The PDK used here is IHP SG13G2 with a modified .lib file: the timing, capacitance and power values were changed, while the .lef, .gds and wire RC files are unchanged. All results below are for the modified .lib, and differ from what the original PDK gives.

## config.mk

```make
export PLATFORM = ihp-sg13g2
export DESIGN_NAME = m_cp0
export DESIGN_NICKNAME = d
export VERILOG_FILES = /design/src/rtl/cp0_pkg.sv /design/src/rtl/cp0_int_arb.sv /design/src/rtl/m_cp0.sv
export SDC_FILE = /design/constraint.sdc
export NUM_CORES = 1
export LEC_CHECK = 0
export BUFFER_PORTS_ARGS = -buffer_cell sg13g2_buf_2
export CORE_UTILIZATION = 40
export CTS_CLUSTER_DIAMETER = 120
export CTS_CLUSTER_SIZE = 6
export DETAILED_ROUTE_END_ITERATION = 12
export LIB_FILES = /design/modified/sg13g2_stdcell_typ_1p20V_25C.lib
export PLACE_DENSITY = 0.73
export SETUP_SLACK_MARGIN = 0.3
export SYNTH_ARGS = -nofsm -noshare
export SYNTH_HDL_FRONTEND = slang
export SYNTH_SLANG_ARGS = --single-unit
```

## constraint.sdc

```tcl
create_clock -name clk -period 1.95 [get_ports clk]
set_clock_uncertainty 0.2 [all_clocks]
set_input_delay 0.4875 -clock clk [delete_from_list [all_inputs] [get_ports clk]]
set_output_delay 0.4875 -clock clk [all_outputs]
set_load 0.01 [all_outputs]
```

## src/rtl/cp0_pkg.sv

```systemverilog
// cp0_pkg: shared CP0 constants for the M-stage exception responder and the
// fetch-redirect logic.
//   - CP0 register addresses (SR, Cause, EPC, PRId)
//   - ExcCode values
//   - bit-field positions inside SR and Cause
//   - exception entry address
package cp0_pkg;

   localparam logic [4:0] REG_SR    = 5'd12;
   localparam logic [4:0] REG_CAUSE = 5'd13;
   localparam logic [4:0] REG_EPC   = 5'd14;
   localparam logic [4:0] REG_PRID  = 5'd15;

   localparam logic [4:0] EXC_INT  = 5'd0;
   localparam logic [4:0] EXC_ADEL = 5'd4;
   localparam logic [4:0] EXC_ADES = 5'd5;
   localparam logic [4:0] EXC_RI   = 5'd10;
   localparam logic [4:0] EXC_OV   = 5'd12;

   // SR fields
   localparam int unsigned IM_HI   = 15;
   localparam int unsigned IM_LO   = 10;
   localparam int unsigned EXL_BIT = 1;
   localparam int unsigned IE_BIT  = 0;

   // Cause fields
   localparam int unsigned BD_BIT  = 31;
   localparam int unsigned IP_HI   = 15;
   localparam int unsigned IP_LO   = 10;
   localparam int unsigned EXC_HI  = 6;
   localparam int unsigned EXC_LO  = 2;

   localparam logic [31:0] EXC_ENTRY = 32'h0000_4180;

endpackage

```

## src/rtl/cp0_int_arb.sv

```systemverilog
// cp0_int_arb: combinational interrupt/exception arbiter.
//   im        in  6  SR.IM interrupt mask
//   exl       in  1  SR.EXL
//   ie        in  1  SR.IE
//   hwInt     in  6  external interrupt lines
//   excCodeIn in  5  exception code of the M instruction (0 = none)
//   req       out 1  interrupt or exception request (ungated by reset)
//   excCode   out 5  ExcCode to record; interrupts win and record Int
module cp0_int_arb
   import cp0_pkg::*;
(
   input  logic [5:0] im,
   input  logic       exl,
   input  logic       ie,
   input  logic [5:0] hwInt,
   input  logic [4:0] excCodeIn,
   output logic       req,
   output logic [4:0] excCode
);

   logic intReq;
   logic excReq;

   assign intReq  = ie & ~exl & (|(hwInt & im));
   assign excReq  = ~exl & (excCodeIn != EXC_INT);
   assign req     = intReq | excReq;
   assign excCode = intReq ? EXC_INT : excCodeIn;

endmodule

```

## src/rtl/m_cp0.sv

```systemverilog
// m_cp0: Coprocessor-0 exception/interrupt responder in the M stage.
//   clk       in  1   clock, rising edge
//   reset     in  1   synchronous, active-low reset
//   A1        in  5   mfc0 read address
//   A2        in  5   mtc0 write address
//   DIn       in  32  mtc0 write data
//   WE        in  1   mtc0 write enable
//   PC        in  32  PC of the M instruction
//   BDIn      in  1   M instruction is in a branch delay slot
//   ExcCodeIn in  5   exception code of the M instruction (0 = none)
//   HWInt     in  6   level-sensitive external interrupts
//   EXLClr    in  1   eret in M
//   DOut      out 32  combinational read of register A1
//   EPCOut    out 32  current EPC
//   Req       out 1   flush/redirect request
module m_cp0
   import cp0_pkg::*;
#(
   parameter logic [31:0] PRID_VALUE = 32'h2021_0701
)(
   input  logic        clk,
   input  logic        reset,
   input  logic [4:0]  A1,
   input  logic [4:0]  A2,
   input  logic [31:0] DIn,
   input  logic        WE,
   input  logic [31:0] PC,
   input  logic        BDIn,
   input  logic [4:0]  ExcCodeIn,
   input  logic [5:0]  HWInt,
   input  logic        EXLClr,
   output logic [31:0] DOut,
   output logic [31:0] EPCOut,
   output logic        Req
);

   logic [5:0]  im;
   logic        exl;
   logic        ie;
   logic        bd;
   logic [5:0]  ip;
   logic [4:0]  excCode;
   logic [31:0] epc;

   logic        arbReq;
   logic [4:0]  arbExcCode;
   logic [31:0] epcCapture;

   cp0_int_arb uArb (
      .im        (im),
      .exl       (exl),
      .ie        (ie),
      .hwInt     (HWInt),
      .excCodeIn (ExcCodeIn),
      .req       (arbReq),
      .excCode   (arbExcCode)
   );

   assign Req = reset & arbReq;

   // A delay-slot fault restarts at the branch; EPC is always word aligned.
   assign epcCapture = (BDIn ? PC - 32'd4 : PC) & 32'hFFFF_FFFC;

   always_ff @(posedge clk) begin
      if (!reset) begin
         im      <= '0;
         exl     <= 1'b0;
         ie      <= 1'b0;
         bd      <= 1'b0;
         ip      <= '0;
         excCode <= '0;
         epc     <= '0;
      end else begin
         ip <= HWInt;
         if (Req) begin
            // Capture wins over any mtc0 in the same cycle; EXLClr cannot be
            // meaningful here because Req implies EXL=0.
            exl     <= 1'b1;
            bd      <= BDIn;
            excCode <= arbExcCode;
            epc     <= epcCapture;
         end else begin
            if (WE && (A2 == REG_SR)) begin
               im  <= DIn[IM_HI:IM_LO];
               exl <= DIn[EXL_BIT];
               ie  <= DIn[IE_BIT];
            end
            if (WE && (A2 == REG_EPC)) begin
               epc <= DIn;
            end
            // Later assignment gives eret priority over an SR write to EXL.
            if (EXLClr) begin
               exl <= 1'b0;
            end
         end
      end
   end

   always_comb begin
      DOut = '0;
      case (A1)
         REG_SR: begin
            DOut[IM_HI:IM_LO] = im;
            DOut[EXL_BIT]     = exl;
            DOut[IE_BIT]      = ie;
         end
         REG_CAUSE: begin
            DOut[BD_BIT]        = bd;
            DOut[IP_HI:IP_LO]   = ip;
            DOut[EXC_HI:EXC_LO] = excCode;
         end
         REG_EPC:  DOut = epc;
         REG_PRID: DOut = PRID_VALUE;
         default:  DOut = '0;
      endcase
   end

   assign EPCOut = epc;

endmodule
```

## ihp-sg13g2_excerpts/config.mk

```make
# Some lines of ihp-sg13g2/config.mk
# The design's config.mk overrides what is set with ?=.
export DONT_USE_CELLS += \
sg13g2_lgcp_1 \
sg13g2_sighold \
sg13g2_slgcp_1 \
sg13g2_dfrbp_2
export MIN_ROUTING_LAYER    ?= Metal2
export MAX_ROUTING_LAYER    ?= Metal5
```

## ihp-sg13g2_excerpts/tech.lef

```lef
# Some lines of ihp-sg13g2/lef/sg13g2_tech.lef
LAYER Metal2
  TYPE ROUTING ;
  DIRECTION VERTICAL ;
  PITCH 0.48 ;
  WIDTH 0.20 ;
END Metal2
LAYER Metal3
  TYPE ROUTING ;
  DIRECTION HORIZONTAL ;
  PITCH 0.42 ;
  WIDTH 0.20 ;
END Metal3
LAYER Metal4
  TYPE ROUTING ;
  DIRECTION VERTICAL ;
  PITCH 0.48 ;
  WIDTH 0.20 ;
END Metal4
LAYER Metal5
  TYPE ROUTING ;
  DIRECTION HORIZONTAL ;
  PITCH 0.42 ;
  WIDTH 0.20 ;
END Metal5
# Some lines of ihp-sg13g2/lef/sg13g2_stdcell.lef
SITE CoreSite
  CLASS CORE ;
  SIZE 0.48 BY 3.78 ;
END CoreSite
```

## ihp-sg13g2_excerpts/setRC.tcl

```tcl
# Some lines of ihp-sg13g2/setRC.tcl
# kohm/um and pF/um, for estimates until the routed wires are extracted.
set_layer_rc -layer Metal2 -resistance 2.53519E-03 -capacitance 1.69121E-04
set_layer_rc -layer Metal3 -resistance 1.54329E-03 -capacitance 1.82832E-04
set_layer_rc -layer Metal4 -resistance 6.31424E-04 -capacitance 1.66454E-04
set_layer_rc -layer Metal5 -resistance 6.84051E-04 -capacitance 8.57431E-05
set_wire_rc -signal -resistance 2.07259E-03 -capacitance 1.73072E-04
set_wire_rc -clock -resistance 2.48603E-03 -capacitance 1.44812E-04
```

## ihp-sg13g2_excerpts/modified/cells.lib

```liberty
/* modified .lib: these are not the original PDK's values */
/* Excerpt of the modified library that the flow read. Cells: for some kinds of gate, the type with
   the most instances after synthesis (run 1). It also covers part of the worst setup path after
   synthesis (run 1). Delay tables are given for some arcs of that path, cut to the rows and columns
   near its slews and loads. Where several tables fit an arc's edges, the slowest sets its delay;
   tables that set no delay on this path are left out. Further tables are examples, with their first
   few index points only. Everything else is left out. */
/* /design/modified/sg13g2_stdcell_typ_1p20V_25C.lib (modified) */
library (sg13g2_stdcell_typ_1p20V_25C) {
  delay_model : table_lookup;
  capacitive_load_unit (1,pf);
  leakage_power_unit : "1pW";
  time_unit : "1ns";
  voltage_unit : "1V";
  nom_voltage : 1.2;
  power_lut_template (POWER_7x7ds1) {
    variable_1 : input_transition_time;
    variable_2 : total_output_net_capacitance;
  }
  lu_table_template (TIMING_DELAY_7x7ds1) {
    variable_1 : input_net_transition;
    variable_2 : total_output_net_capacitance;
  }
  power_lut_template (passive_POWER_7x1ds1) {
    variable_1 : input_transition_time;
  }
  cell (sg13g2_a21oi_1) {
    area : 9.072;
    cell_leakage_power : 60.6728;
    pin (Y) {
      direction : "output";
      function : "!((A1*A2)+B1)";
    }
    pin (A1) {
      direction : "input";
      capacitance : 0.00322489;
    }
    pin (A2) {
      direction : "input";
      capacitance : 0.00326295;
    }
    pin (B1) {
      direction : "input";
      capacitance : 0.00307977;
    }
  }
  cell (sg13g2_a22oi_1) {
    area : 10.8486;
    pin (Y) {
      direction : "output";
      function : "!((A1*A2)+(B1*B2))";
      timing () {
        related_pin : "A2";
        timing_sense : negative_unate;
        timing_type : combinational;
        when : "(A1 * B1)";
        cell_rise (TIMING_DELAY_7x7ds1) {
          index_1 ("0.0186, 0.0966, 0.174");
          index_2 ("0.001, 0.0234");
          values ( \
            "0.0761253, 0.238291", \
            "0.113382, 0.280179", \
            "0.136705, 0.315342" \
          );
        }
      }
    }
    pin (A1) {
      direction : "input";
      capacitance : 0.00332086;
    }
    pin (A2) {
      direction : "input";
      capacitance : 0.00331239;
    }
    pin (B1) {
      direction : "input";
      capacitance : 0.00325052;
    }
    pin (B2) {
      direction : "input";
      capacitance : 0.00322647;
    }
  }
  cell (sg13g2_and2_1) {
    area : 9.072;
    cell_leakage_power : 85.3182;
    pin (X) {
      direction : "output";
      function : "(A*B)";
      timing () {
        related_pin : "A";
        timing_sense : positive_unate;
        timing_type : combinational;
        cell_rise (TIMING_DELAY_7x7ds1) {
          index_1 ("0.0186, 0.0966, 0.174");
          index_2 ("0.001, 0.0234, 0.039");
          values ( \
            "0.0497231, 0.101311, 0.134089", \
            "0.0738654, 0.126184, 0.158904", \
            "0.0897082, 0.142646, 0.175536" \
          );
        }
      }
    }
    pin (A) {
      direction : "input";
      capacitance : 0.00241543;
    }
    pin (B) {
      direction : "input";
      capacitance : 0.00240931;
    }
  }
  cell (sg13g2_buf_1) {
    area : 7.2576;
    cell_leakage_power : 88.2536;
    pin (X) {
      direction : "output";
      function : "A";
    }
    pin (A) {
      direction : "input";
      capacitance : 0.00230866;
    }
  }
  cell (sg13g2_buf_4) {
    area : 14.5152;
    pin (X) {
      direction : "output";
      function : "A";
      timing () {
        related_pin : "A";
        timing_sense : positive_unate;
        timing_type : combinational;
        cell_rise (TIMING_DELAY_7x7ds1) {
          index_1 ("0.0186, 0.0966, 0.174");
          index_2 ("0.001, 0.0936, 0.156");
          values ( \
            "0.0566902, 0.117178, 0.152395", \
            "0.0900496, 0.151483, 0.186518", \
            "0.113655, 0.177067, 0.211966" \
          );
        }
      }
    }
    pin (A) {
      direction : "input";
      capacitance : 0.00377619;
    }
  }
  cell (sg13g2_buf_8) {
    area : 23.5872;
    pin (X) {
      direction : "output";
      function : "A";
      timing () {
        related_pin : "A";
        timing_sense : positive_unate;
        timing_type : combinational;
        cell_fall (TIMING_DELAY_7x7ds1) {
          index_1 ("0.0186, 0.0966, 0.174");
          index_2 ("0.001, 0.1872");
          values ( \
            "0.0504326, 0.102867", \
            "0.0801584, 0.133561", \
            "0.0999496, 0.155083" \
          );
        }
      }
    }
    pin (A) {
      direction : "input";
      capacitance : 0.0087371;
    }
  }
  cell (sg13g2_dfrbpq_1) {
    area : 48.9888;
    cell_leakage_power : 296.099;
    pin (Q) {
      direction : "output";
      function : "IQ";
      timing () {
        related_pin : "CLK";
        timing_sense : non_unate;
        timing_type : rising_edge;
        cell_rise (TIMING_DELAY_7x7ds1) {
          index_1 ("0.0186, 0.0966, 0.174");
          index_2 ("0.001, 0.0234, 0.039");
          values ( \
            "0.146933, 0.208263, 0.24898", \
            "0.18225, 0.24412, 0.284946", \
            "0.206379, 0.268135, 0.308951" \
          );
        }
      }
    }
    pin (CLK) {
      direction : "input";
      capacitance : 0.00290816;
      internal_power () {
        rise_power (passive_POWER_7x1ds1) {
          index_1 ("0.0186, 0.0966, 0.174");
          values ( \
            "0.00839557, 0.00810198, 0.00812204" \
          );
        }
      }
    }
    pin (D) {
      direction : "input";
      capacitance : 0.0014906;
    }
    pin (RESET_B) {
      direction : "input";
      capacitance : 0.00534099;
    }
    ff (IQ,IQN) {
      clear : "RESET_B'";
      clocked_on : "CLK";
      next_state : "D";
    }
  }
  cell (sg13g2_inv_1) {
    area : 5.4432;
    cell_leakage_power : 45.9923;
    pin (Y) {
      direction : "output";
      function : "!(A)";
    }
    pin (A) {
      direction : "input";
      capacitance : 0.00226529;
    }
  }
  cell (sg13g2_inv_4) {
    area : 10.8864;
    pin (Y) {
      direction : "output";
      function : "!(A)";
      timing () {
        related_pin : "A";
        timing_sense : negative_unate;
        timing_type : combinational;
        cell_fall (TIMING_DELAY_7x7ds1) {
          index_1 ("0.0186, 0.0966");
          index_2 ("0.001, 0.0936, 0.156");
          values ( \
            "0.0125237, 0.055528, 0.0823461", \
            "0.0246248, 0.0906113, 0.119786" \
          );
        }
      }
    }
    pin (A) {
      direction : "input";
      capacitance : 0.00886467;
    }
  }
  cell (sg13g2_mux2_1) {
    area : 18.144;
    cell_leakage_power : 167.511;
    pin (X) {
      direction : "output";
      function : "(!S*A0)+(S*A1)";
      timing () {
        related_pin : "A0";
        timing_sense : positive_unate;
        timing_type : combinational;
        cell_rise (TIMING_DELAY_7x7ds1) {
          index_1 ("0.0186, 0.0966, 0.174");
          index_2 ("0.001, 0.0234, 0.039");
          values ( \
            "0.0855388, 0.162, 0.210062", \
            "0.12399, 0.200812, 0.248977", \
            "0.150155, 0.227944, 0.276265" \
          );
        }
      }
      internal_power () {
        related_pin : "S";
        rise_power (POWER_7x7ds1) {
          index_1 ("0.0186, 0.0966");
          index_2 ("0.001, 0.0234");
          values ( \
            "0.00880447, 0.00917365", \
            "0.00871587, 0.00906633" \
          );
        }
      }
    }
    pin (A0) {
      direction : "input";
      capacitance : 0.00266933;
    }
    pin (A1) {
      direction : "input";
      capacitance : 0.00276923;
    }
    pin (S) {
      direction : "input";
      capacitance : 0.0048483;
    }
  }
  cell (sg13g2_nand2_1) {
    area : 7.2576;
    cell_leakage_power : 69.0588;
    pin (Y) {
      direction : "output";
      function : "!(A*B)";
      timing () {
        related_pin : "A";
        timing_sense : negative_unate;
        timing_type : combinational;
        cell_rise (TIMING_DELAY_7x7ds1) {
          index_1 ("0.0186, 0.0966, 0.174");
          index_2 ("0.001, 0.0234, 0.039");
          values ( \
            "0.01772, 0.067751, 0.101475", \
            "0.0340904, 0.10102, 0.135947", \
            "0.0422599, 0.12738, 0.166479" \
          );
        }
      }
    }
    pin (A) {
      direction : "input";
      capacitance : 0.00317452;
    }
    pin (B) {
      direction : "input";
      capacitance : 0.00327593;
    }
  }
  cell (sg13g2_nor3_1) {
    area : 9.072;
    cell_leakage_power : 43.7387;
    pin (Y) {
      direction : "output";
      function : "!(A+B+C)";
      timing () {
        related_pin : "A";
        timing_sense : negative_unate;
        timing_type : combinational;
        cell_rise (TIMING_DELAY_7x7ds1) {
          index_1 ("0.0186, 0.0966, 0.174");
          index_2 ("0.001, 0.0234");
          values ( \
            "0.0729283, 0.261822", \
            "0.097223, 0.287835", \
            "0.111977, 0.308449" \
          );
        }
      }
    }
    pin (A) {
      direction : "input";
      capacitance : 0.00319164;
    }
    pin (B) {
      direction : "input";
      capacitance : 0.0032036;
    }
    pin (C) {
      direction : "input";
      capacitance : 0.00307269;
    }
  }
  cell (sg13g2_o21ai_1) {
    area : 9.072;
    cell_leakage_power : 96.2464;
    pin (Y) {
      direction : "output";
      function : "!((A1+A2)*B1)";
      timing () {
        related_pin : "A1";
        timing_sense : negative_unate;
        timing_type : combinational;
        cell_rise (TIMING_DELAY_7x7ds1) {
          index_1 ("0.0186, 0.0966, 0.174");
          index_2 ("0.001, 0.0234, 0.039");
          values ( \
            "0.0481259, 0.161011, 0.238308", \
            "0.0686508, 0.184343, 0.261844", \
            "0.0819965, 0.204311, 0.282095" \
          );
        }
      }
      internal_power () {
        related_pin : "B1";
        rise_power (POWER_7x7ds1) {
          index_1 ("0.0186, 0.0966, 0.174");
          index_2 ("0.001, 0.0234");
          values ( \
            "0.00189875, 0.00247455", \
            "0.0017268, 0.00220992", \
            "0.00189305, 0.00204774" \
          );
        }
      }
    }
    pin (A1) {
      direction : "input";
      capacitance : 0.00320297;
    }
    pin (A2) {
      direction : "input";
      capacitance : 0.00317357;
    }
    pin (B1) {
      direction : "input";
      capacitance : 0.00304915;
    }
  }
  cell (sg13g2_or2_1) {
    area : 9.072;
    pin (X) {
      direction : "output";
      function : "(A+B)";
      timing () {
        related_pin : "B";
        timing_sense : positive_unate;
        timing_type : combinational;
        cell_fall (TIMING_DELAY_7x7ds1) {
          index_1 ("0.0186, 0.0966, 0.174");
          index_2 ("0.001, 0.0234");
          values ( \
            "0.0834358, 0.146271", \
            "0.114438, 0.178112", \
            "0.136426, 0.20157" \
          );
        }
      }
    }
    pin (A) {
      direction : "input";
      capacitance : 0.001975;
    }
    pin (B) {
      direction : "input";
      capacitance : 0.0018377;
    }
  }
  cell (sg13g2_or4_1) {
    area : 14.5152;
    cell_leakage_power : 69.501;
    pin (X) {
      direction : "output";
      function : "(A+B+C+D)";
      timing () {
        related_pin : "A";
        timing_sense : positive_unate;
        timing_type : combinational;
        cell_fall (TIMING_DELAY_7x7ds1) {
          index_1 ("0.0186, 0.0966");
          index_2 ("0.001, 0.0234");
          values ( \
            "0.180735, 0.265093", \
            "0.206135, 0.290472" \
          );
        }
      }
    }
    pin (A) {
      direction : "input";
      capacitance : 0.00207028;
    }
    pin (B) {
      direction : "input";
      capacitance : 0.00199772;
    }
    pin (C) {
      direction : "input";
      capacitance : 0.00197151;
    }
    pin (D) {
      direction : "input";
      capacitance : 0.00190583;
    }
  }
  cell (sg13g2_tiehi) {
    area : 7.2576;
    cell_leakage_power : 24.3878;
    pin (L_HI) {
      direction : "output";
      function : "1";
    }
  }
  cell (sg13g2_xnor2_1) {
    area : 14.5152;
    cell_leakage_power : 87.6452;
    pin (Y) {
      direction : "output";
      function : "!(A^B)";
      timing () {
        related_pin : "A";
        timing_sense : non_unate;
        timing_type : combinational;
        cell_rise (TIMING_DELAY_7x7ds1) {
          index_1 ("0.0186, 0.0966, 0.174");
          index_2 ("0.001, 0.0234");
          values ( \
            "0.042429, 0.145404", \
            "0.0639115, 0.170495", \
            "0.0772568, 0.192166" \
          );
        }
      }
    }
    pin (A) {
      direction : "input";
      capacitance : 0.00505961;
    }
    pin (B) {
      direction : "input";
      capacitance : 0.00457948;
    }
  }
}
```

# results with the modified .lib
Use of the excerpt's cells after synthesis (run 1):

Cells by type
* dfrbpq_1: number 52, area of all instances 2547.4 µm²
* o21ai_1: number 41, area of all instances 372.0 µm²
* nand2_1: number 34, area of all instances 246.8 µm²
* mux2_1: number 30, area of all instances 544.3 µm²
* a21oi_1: number 30, area of all instances 272.2 µm²
* and2_1: number 30, area of all instances 272.2 µm²
* nor3_1: number 28, area of all instances 254.0 µm²
* xnor2_1: number 14, area of all instances 203.2 µm²
* buf_1: number 14, area of all instances 101.6 µm²
* inv_1: number 13, area of all instances 70.8 µm²
* a22oi_1: number 12, area of all instances 130.2 µm²
* or4_1: number 10, area of all instances 145.2 µm²
* buf_4: number 7, area of all instances 101.6 µm²
* buf_8: number 6, area of all instances 141.5 µm²
* or2_1: number 4, area of all instances 36.3 µm²
* inv_4: number 1, area of all instances 10.9 µm²
* tiehi: number 1, area of all instances 7.3 µm²
* other types (20): number 116, area of all instances 1319.1 µm²
* all cells: number 443, area of all instances 6776.3 µm²

Slew, load and delay along the worst setup path after synthesis (run 1):

No wires, ideal clock.

* path type: input port to output port
* input arrival: 0.4875 ns

Arcs
* or4_1: arc A to X, edge in and out fall to fall, slew at the input 0.0000 ns, fanout 2, output load 0.0048 pF, cell delay 0.1890 ns, arrival at the output 0.6765 ns
* or2_1: arc B to X, edge in and out fall to fall, slew at the input 0.0464 ns, fanout 2, output load 0.0064 pF, cell delay 0.1097 ns, arrival at the output 0.7862 ns
* a22oi_1: arc A2 to Y, edge in and out fall to rise, slew at the input 0.0371 ns, fanout 1, output load 0.0039 pF, cell delay 0.1064 ns, arrival at the output 0.8926 ns
* buf_4: arc A to X, edge in and out rise to rise, slew at the input 0.1014 ns, fanout 8, output load 0.0340 pF, cell delay 0.1135 ns, arrival at the output 1.0060 ns
* inv_4: arc A to Y, edge in and out rise to fall, slew at the input 0.0425 ns, fanout 4, output load 0.0234 pF, cell delay 0.0284 ns, arrival at the output 1.0344 ns
* buf_8: arc A to X, edge in and out fall to fall, slew at the input 0.0215 ns, fanout 10, output load 0.0345 pF, cell delay 0.0610 ns, arrival at the output 1.0954 ns
* buf_8: arc A to X, edge in and out fall to fall, slew at the input 0.0228 ns, fanout 10, output load 0.0393 pF, cell delay 0.0628 ns, arrival at the output 1.1582 ns

* arrival time: 1.1582 ns
* data required time: 1.2625 ns
* setup slack: 0.1043 ns

# results with the modified .lib
==> results of run 1 <==
## worst min-delay path by stage
stage	depth (start not counted)	end	slack, ns
floorplan	2	bd$_SDFFE_PN0P_	0.04
global placement	2	bd$_SDFFE_PN0P_	0.05
detailed placement	2	excCode[0]$_SDFFE_PN0P_	0.05
CTS	2	bd$_SDFFE_PN0P_	0.07
global route	2	bd$_SDFFE_PN0P_	0.08
finish	2	excCode[0]$_SDFFE_PN0P_	0.07
## sequential cells by signal, summed over array words and instances, names as in the netlist
signal   flops
im           6
ip           6
ie           1
EPCOut      32
bd           1
exl          1
excCode      5
## final cells by class
class | instances | area, sq um
multi-input combinational | 338 | 3740
timing repair buffer | 233 | 2560
inverter | 14 | 81.6
sequential | 52 | 2550
fill | 933 | 7190
tie | 52 | 377
clock buffer | 13 | 167
## worst min-delay path, stage by stage (launching register included)
cell	delay, ns
dfrbpq_1	0.18
inv_1	0.03
o21ai_1	0.04
## power breakdown
| group | switching, mW | internal [mW] |
|---|---|---|
| clock network | 0.256 | 0.196 |
| logic | 0.210 | 0.211 |
| registers | 0.0388 | 1.17 |
## synth_stat cells (all sizes together)
cell,number,area (sq um)
and3,5,63.5
buf,38,481
nor2b,4,36.3
a21oi,30,272
mux2,31,564
xnor2,14,203
dfrbpq,52,2550
inv,14,81.6
nand2b,13,118
tiehi,1,7.26
o21ai,41,372
a22oi,12,130
nand4,2,21.8
a21o,7,88.9
nand3,11,99.8
and2,30,272
nor3,30,287
xor2,1,14.5
nor4,21,348
or4,10,145
or3,6,81.6
nor2,27,196
or2,5,47.2
a221oi,1,14.5
nand2,35,258
nand3b,2,25.4
## repair_timing
item	4_1_cts	5_1_grt
gates resized for setup	40	39
setup buffers	11	16
pin swaps	17	27
setup endpoints to repair	53	69
## per-layer routing
| metal | global-route usage [%] | vias to the layer above |
|---|---|---|
| Metal1 | - | 2062 |
| Metal2 | 23.5 | 1787 |
| Metal3 | 13.6 | 122 |
| Metal5 | 0 | - |
| Metal4 | 0.169 | 0 |
## cell families after synthesis
group	count (synthesis)
compound gates	91
xor+xnor	15
buf+inv	52
flops	52
mux	31
other cells	1
simple gates	201
==> impl_metrics.toml, run 1 <==
[run_status]
run_status = "finished clean"

[timing]
setup_violations = 0
timing_hold_violations_final = 0
fin_crit_sh_pct = 96.8
timing.final.max_slew_violations = 0
holdWs_ns = 0.0673
worst_slew_margin_rel_pct = 89.6
final_worst_path_period_need_ns = 1.89
tightestPinTransition_ns = 0.260
achievable-frequency_mhz = 530
number_of_max_fanout_violations_in_the_final_report = 0
setup_total_negative_slack_ns = 0
rsz_0062_raised_after_global_routing = "yes"
worst_slack_ns = 0.0633

[clock_network]
cts_tree = "done"
h-tree-depth = 3
insertion_delay_ns = 0.18
clk_path_buf_depth = 2
clock_root_cell = "buf_4"
cts_buffers = 9
cts_hold_buf = 0
worst_setup_hold_path_clk_slew_ns = 0.04
cts_sinks = 52

[route]
drt.antenna.violating_nets = 0
post_drt_via_cell_ratio = 5.66
route.layer.metal2.wl_microns = 10100
finalWirelength_microns = 18600
first_pass_iteration_count_of_the_detailed_router = 5
highest_metal_layer_with_signal_wires = "Metal4"
route.vias.total = 3971
dr_iter_0_viols = 162
metal4WireLength_microns = 840
wl_metal3_microns = 7670
route.detailed.wl_per_inst_microns = 26.5
drc = 0

[setup_path]
critPathMaxFanout = 4
critical-path-slowest-cell = "nand3b_1"
critical_path.startpoint = "A1[4]"
rr_endpoint = "EPCOut[9]$_SDFFE_PN0P_"
critPathArrivalTime_ns = 1.20
setup.reg_to_reg.worst_slack_ns = 0.51
crit_cells = 9
worst_setup_path_endpoint = "DOut[0]"
required_time_of_the_worst_setup_path_ns = 1.26
cp_cell_sequence = "buf_16 -> nand3b_1 -> nor2_2 -> buf_8 -> buf_8 -> a21o_1 -> a22oi_1 -> inv_1 -> buf_2"
reg2reg_depth = 10
crit_type = "in2out"
startpoint_type = "input pin"
cp_slowest_stage_delay_ns = 0.13
timing.critical_path.max_delay_family = "buffers and inverters"
crit_path_end_kind = "primary output"
critical_path.most_common_cell = "buf_8"
worstReg2RegStart = "im[5]$_SDFFE_PN0P_"
critical_path_buf_inv_count = 5

[power_and_ir_drop]
power.density_nw_per_um2 = 219
ir_drop_v = 0.00404
leakage_nw = 252
total_power_mw = 2.08

[cells_and_area]
antenna_cells = 0
layout.cells.most_common = "buf_2"
layout.cells.most_common_list = "buf_2 (163), dfrbpq_1 (52), tiehi (52)"
area.growth.synth_to_final_pct = 39.8
finish.utilization_pct = 56.9
final_cells = 702
design_area_sq_um = 9470
layout_cell_share_with_drive_strength_beyond_1_pct = 34.8
num-nets-final = 790

[yosys]
dominant_combinational_cell_family_by_area_after_synthesis = "simple AND/OR/NAND/NOR gates"
post_synth.cell_area_avg_sq_um = 15.3
synth-simple-area-share_pct = 29.5
synth_cells = 443
synthXorXnorAreaFrac_pct = 3.21
total_of_warnings_raised_by_yosys = 1
ys_ff_latch = 52
synth_area_sq_um = 6780
compound_cell_area_share_of_the_yosys_netlist_pct = 13.0
muxShareOfSynthArea_pct = 8.33
post_synth_num_cell_types = 37
synth-seq-area-share_pct = 37.6

[placed_design]
buffer_ports.inserted = 152
gp_routability_congestion = 0.521
dp_cells = 662
dp_worst_setup_slack_ns = -0.0130
placed_area_sq_um = 8510
dpl.hpwl_microns = 15200

[run]
cap_violations = 0

[grt]
grt_antenna_before_repair = 0
first_global_vias = 4004
track_usage_pct = 9.04
grt-ovfl-total = 0
grt_pass1_wl_microns = 27600
grt_start_max_net_pins = 9

[floorplanning]
tap_cells = 0
die_w_microns = 165
core_area_sq_um = 16700
die_area_sq_um = 27300
floorplan.die.height_microns = 165
core_rows = 34
io_pins = 155
floorplan.initialDensity_pct = 40.7

[min_path]
min-delay-start = "excCode[0]$_SDFFE_PN0P_"
timing.hold.worst.class = "reg2reg"
(Power assumes the default switching activity.)
==> inputs of run 2 (changes only) <==
--- a/config.mk
+++ b/config.mk
@@ -6,13 +6,12 @@
 export NUM_CORES = 1
 export LEC_CHECK = 0
 export BUFFER_PORTS_ARGS = -buffer_cell sg13g2_buf_2
-export CORE_UTILIZATION = 40
+export CORE_UTILIZATION = 52
 export CTS_CLUSTER_DIAMETER = 120
 export CTS_CLUSTER_SIZE = 6
 export DETAILED_ROUTE_END_ITERATION = 12
 export LIB_FILES = /design/modified/sg13g2_stdcell_typ_1p20V_25C.lib
-export PLACE_DENSITY = 0.73
-export SETUP_SLACK_MARGIN = 0.3
+export PLACE_DENSITY = 0.9
 export SYNTH_ARGS = -nofsm -noshare
 export SYNTH_HDL_FRONTEND = slang
 export SYNTH_SLANG_ARGS = --single-unit
# results with the modified .lib
==> impl_metrics.toml, run 2 (same netlist as run 1, synthesis figures left out) <==
[cells_and_area]
layout.cells.most_common = "buf_2"
layout_cell_share_with_drive_strength_beyond_1_pct = 29.4
largest_register_ffs = 32
antenna_cells = 0
area.growth.synth_to_final_pct = 27.1
num-nets-final = 757
finish.utilization_pct = 69.1
final_cells = 669
design_area_sq_um = 8610
layout.cells.most_common_list = "buf_2 (163), dfrbpq_1 (52), tiehi (52)"

[clock_network]
cts_buffers = 9
clock_root_cell = "buf_4"
cts_sinks = 52
worst_setup_hold_path_clk_slew_ns = 0.04
clk_path_buf_depth = 2
insertion_delay_ns = 0.18
cts_tree = "done"
h-tree-depth = 3
cts_hold_buf = 0

[placed_design]
dp_cells = 655
buffer_ports.inserted = 152
placed_area_sq_um = 8430
dpl.hpwl_microns = 14900
gp_routability_congestion = 0.532
dp_worst_setup_slack_ns = 0.0314

[min_path]
min-delay-start = "excCode[0]$_SDFFE_PN0P_"
timing.hold.worst.class = "reg2reg"
whs_path_depth = 2
hold_end = "excCode[0]$_SDFFE_PN0P_"

[grt]
first_global_vias = 3973
track_usage_pct = 10.5
grt-ovfl-total = 0
grt_antenna_before_repair = 0
grt_pass1_wl_microns = 26500
grt_start_max_net_pins = 9

[power_and_ir_drop]
pwr-share-clk_pct = 22.1
power.density_nw_per_um2 = 234
internal_power_mw = 1.53
power.share.sequential_pct = 59.7
leakage_nw = 148
p_sw_mw = 0.485
ir_drop_v = 0.00247
pwr-share-comb_pct = 18.2
total_power_mw = 2.01
switching_power_share_of_the_total_pct = 24.1

[floorplanning]
floorplan.initialDensity_pct = 54.3
floorplan.die.height_microns = 149
io_pins = 155
core_area_sq_um = 12500
tap_cells = 0
die_w_microns = 149
die_area_sq_um = 22200
core_rows = 29

[route]
route.vias.total = 3848
drt.antenna.violating_nets = 0
first_pass_iteration_count_of_the_detailed_router = 4
post_drt_via_cell_ratio = 5.75
drc = 0
dr_iter_0_viols = 289
route.detailed.wl_per_inst_microns = 26.0
finalWirelength_microns = 17400

[setup_path]
rr_endpoint = "EPCOut[1]$_SDFFE_PP0P_"
crit_path_end_kind = "primary output"
reg2reg_depth = 8
startpoint_type = "input pin"
worstReg2RegStart = "im[1]$_SDFFE_PN0P_"
crit_type = "in2out"
setup.reg_to_reg.worst_slack_ns = 0.45
required_time_of_the_worst_setup_path_ns = 1.26
critPathArrivalTime_ns = 1.21
critPathMaxFanout = 8

[timing]
achievable-frequency_mhz = 527
timing_hold_violations_final = 0
setup_total_negative_slack_ns = 0
holdWs_ns = 0.0609
final_worst_path_period_need_ns = 1.90
rsz_0062_raised_after_global_routing = "no"
tightestPinTransition_ns = 0.291
timing.final.max_slew_violations = 0
worst_slack_ns = 0.0532
fin_crit_sh_pct = 97.3
setup_violations = 0
worst_slew_margin_rel_pct = 88.4
number_of_max_fanout_violations_in_the_final_report = 0

[run]
cap_violations = 0

[run_status]
run_status = "finished clean"
==> run 2: cell count changes in the layout (fill, tap and decap cells not counted), sizes merged <==
cell,previous run,this run
buf,246,213
==> run 2: timing repair <==
action	in CTS	in global routing
resized for setup	0	3
hold endpoints to repair	0	0
endpoints found under the setup margin	0	6
setup buffers	0	1
==> run 2: power groups by stage <==
| stage | logic, mW | registers (mW) | clock network (mW) |
|---|---|---|---|
| floorplan | 0.198 | 1.21 | 0 |
| global placement | 0.345 | 1.21 | 0 |
| detailed placement | 0.360 | 1.21 | 0 |
| CTS | 0.362 | 1.20 | 0.449 |
| global route | 0.403 | 1.21 | 0.489 |
| finish | 0.366 | 1.20 | 0.446 |
==> run 2: worst max-delay path, cell delays in order <==
cell and delay (ns):
buf_2 0.04, nand3b_1 0.13, nor2_2 0.09, buf_2 0.12
buf_1 0.09, nand3_1 0.10, o21ai_1 0.06, buf_2 0.09
==> run 2: per-layer routing <==
layer | track usage (%) | vias to the layer above | routed length (microns)
Metal2 | 27.3 | 1732 | 9220
Metal4 | 0.435 | 0 | 799
Metal5 | 0 | - | 0
Metal3 | 15.7 | 124 | 7380
Metal1 | - | 1992 | -
==> run 2: area by class of cell <==
| cell class | instances | area, sq um |
|---|---|---|
| clock buffer | 13 | 167 |
| multi-input combinational | 338 | 3660 |
| timing repair buffer | 200 | 1780 |
| tie | 52 | 377 |
| fill | 628 | 3860 |
| sequential | 52 | 2550 |
| inverter | 14 | 81.6 |
==> run 2: worst max-delay path by stage <==
stage / from / to / slack, ns / depth (start not counted)
after floorplan: ExcCodeIn[2] / Req / 0.10 / 7
after global placement: A1[4] / DOut[0] / 0.07 / 8
after detailed placement: A1[4] / DOut[3] / 0.03 / 8
after CTS: A1[4] / DOut[3] / 0.03 / 8
after global routing: A1[4] / DOut[6] / 0.004 / 8
final: A1[4] / DOut[3] / 0.05 / 8
==> inputs of run 3 (changes only) <==
--- a/config.mk
+++ b/config.mk
@@ -5,13 +5,14 @@
 export SDC_FILE = /design/constraint.sdc
 export NUM_CORES = 1
 export LEC_CHECK = 0
+export ABC_AREA = 1
 export BUFFER_PORTS_ARGS = -buffer_cell sg13g2_buf_2
-export CORE_UTILIZATION = 52
+export CORE_UTILIZATION = 51
 export CTS_CLUSTER_DIAMETER = 120
 export CTS_CLUSTER_SIZE = 6
 export DETAILED_ROUTE_END_ITERATION = 12
 export LIB_FILES = /design/modified/sg13g2_stdcell_typ_1p20V_25C.lib
-export PLACE_DENSITY = 0.9
+export PLACE_DENSITY = 0.89
 export SYNTH_ARGS = -nofsm -noshare
 export SYNTH_HDL_FRONTEND = slang
 export SYNTH_SLANG_ARGS = --single-unit
# results with the modified .lib
==> impl_metrics.toml, run 3 <==
[floorplanning]
floorplan.initialDensity_pct = 52.8
core_rows = 29
io_pins = 155
tap_cells = 0
core_area_sq_um = 12300
die_area_sq_um = 21900
die_w_microns = 148
floorplan.die.height_microns = 148

[cells_and_area]
layout_cell_share_with_drive_strength_beyond_1_pct = 24.7
area.growth.synth_to_final_pct = 30.4
layout.cells.most_common_list = "buf_2 (159), nand2_1 (137), inv_1 (97)"
layout.cells.most_common = "buf_2"
finish.utilization_pct = 68.9
antenna_cells = 0
largest_register_ffs = 32
num-nets-final = 857

[timing]
setup_violations = 0
setup_total_negative_slack_ns = 0
worst_slack_ns = 0.168
rsz_0062_raised_after_global_routing = "no"
timing.final.max_slew_violations = 0
fin_crit_sh_pct = 91.4
number_of_max_fanout_violations_in_the_final_report = 0
final_worst_path_period_need_ns = 1.78
holdWs_ns = 0.0587
tightestPinTransition_ns = 0.263
achievable-frequency_mhz = 561
worst_slew_margin_rel_pct = 89.5
timing_hold_violations_final = 0

[setup_path]
rr_endpoint = "EPCOut[7]$_SDFFE_PN0P_"
critPathArrivalTime_ns = 1.09
critPathMaxFanout = 8
crit_type = "in2out"
required_time_of_the_worst_setup_path_ns = 1.26
reg2reg_depth = 12
worstReg2RegStart = "im[3]$_SDFFE_PN0P_"
setup.reg_to_reg.worst_slack_ns = 0.50
startpoint_type = "input pin"
crit_path_end_kind = "primary output"

[grt]
grt_antenna_before_repair = 0
track_usage_pct = 10.7
grt-ovfl-total = 0
grt_pass1_wl_microns = 26200
first_global_vias = 4083
grt_start_max_net_pins = 9

[yosys]
synthMostInstantiatedCell = "nand2_1"
post_synth_num_cell_types = 29
synth_cells = 543
synth-seq-area-share_pct = 39.2
synth_area_sq_um = 6500
synth_area_leaders = "dfrbpq_1 (39%), nand2_1 (15%), o21ai_1 (12%)"
synth_top_area_cell = "dfrbpq_1"
post_synth.cell_area_avg_sq_um = 12.0
total_of_warnings_raised_by_yosys = 1
synth_top_area_share_pct = 39.2
ys_ff_latch = 52
yosys_most_used_dff = "dfrbpq_1"
synth_top_cells_by_count = "nand2_1 (137), inv_1 (97), o21ai_1 (84)"

[route]
dr_iter_0_viols = 230
post_drt_via_cell_ratio = 5.23
route.detailed.wl_per_inst_microns = 22.5
finalWirelength_microns = 17300
first_pass_iteration_count_of_the_detailed_router = 4
drc = 0
route.vias.total = 4024
drt.antenna.violating_nets = 0

[clock_network]
clk_path_buf_depth = 2
worst_setup_hold_path_clk_slew_ns = 0.04
insertion_delay_ns = 0.18
cts_hold_buf = 0
post-cts-setup-buffer-count = 0
cts_buffers = 9
cts_tree = "done"
cts_resized = 0
h-tree-depth = 3
cts_sinks = 52
clock_root_cell = "buf_4"

[power_and_ir_drop]
internal_power_mw = 1.52
leakage_nw = 151
power.density_nw_per_um2 = 239
pwr-share-comb_pct = 18.9
power.share.sequential_pct = 59.0
pwr-share-clk_pct = 22.1
p_sw_mw = 0.505
switching_power_share_of_the_total_pct = 24.9
ir_drop_v = 0.00386

[placed_design]
dpl.hpwl_microns = 14700
gp_routability_congestion = 0.581
buffer_ports.inserted = 152
dp_worst_setup_slack_ns = 0.149

[run]
cap_violations = 0

[min_path]
whs_path_depth = 2
hold_end = "bd$_SDFFE_PN0P_"
timing.hold.worst.class = "reg2reg"
min-delay-start = "bd$_SDFFE_PN0P_"

[run_status]
run_status = "finished clean"
## run 3: final cells by class
| type | count | area (sq um) |
|---|---|---|
| Clock buffer | 13 | 167 |
| Multi-Input combinational cell | 364 | 3170 |
| Timing Repair Buffer | 184 | 1630 |
| Fill cell | 646 | 3830 |
| Tie cell | 52 | 377 |
| Sequential cell | 52 | 2550 |
| Inverter | 104 | 586 |
## run 3: power by group through the flow
stage                     sequential (mW)  combinational (mW)  clock (mW)
after floorplan                      1.21               0.200           0
after global placement               1.21               0.364           0
after global routing                 1.20               0.424       0.501
final                                1.20               0.382       0.448
after detailed placement             1.21               0.376           0
after CTS                            1.20               0.378       0.460
## run 3: worst max-delay path by stage
stage                             from  slack, ns                endpoint  cells after the start
after detailed placement  ExcCodeIn[2]       0.15  EPCOut[7]$_SDFFE_PN0P_                     13
after global routing             A1[1]       0.08                DOut[26]                      8
after floorplan               HWInt[3]       0.28                     Req                      8
after global placement    ExcCodeIn[2]       0.16  EPCOut[7]$_SDFFE_PN0P_                     13
after CTS                        A1[0]       0.15                DOut[26]                      7
final                            A1[0]       0.17                DOut[26]                      7
## run 3: kinds of logic (layout without fill, tap and decap cells)
family	Yosys count	count (layout)	share of synthesized area (%)
multiplexers	1	1	0.279
other	1	52	0.112
AO/OA/AOI/OAI	97	97	13.5
flip-flops	52	52	39.2
XOR/XNOR	10	10	2.23
AND/OR/NAND/NOR	256	256	32.7
buffers and inverters	126	301	12.0
## run 3: critical path, cell delays in order
cell and delay, ns:
buf_2 0.05, nor2_1 0.09, nand2_1 0.07, buf_2 0.11
buf_1 0.13, nor2b_1 0.08, buf_2 0.08
## run 3: metal layers
| layer | up-vias | GRT usage (%) | wire, microns |
|---|---|---|---|
| Metal5 | - | 0 | 0 |
| Metal4 | 0 | 0.740 | 958 |
| Metal3 | 140 | 16.4 | 7480 |
| Metal2 | 1746 | 27.1 | 8890 |
| Metal1 | 2138 | - | - |
## run 3: through the flow
stage / cells / power (mW) / cell area [sq um]
after CTS: 769 / 2.03 / 8480
after floorplan: 594 / 1.41 / 6870
after global routing: 769 / 2.13 / 8480
final: 769 / 2.03 / 8480
after global placement: 756 / 1.57 / 8310
after detailed placement: 756 / 1.58 / 8310
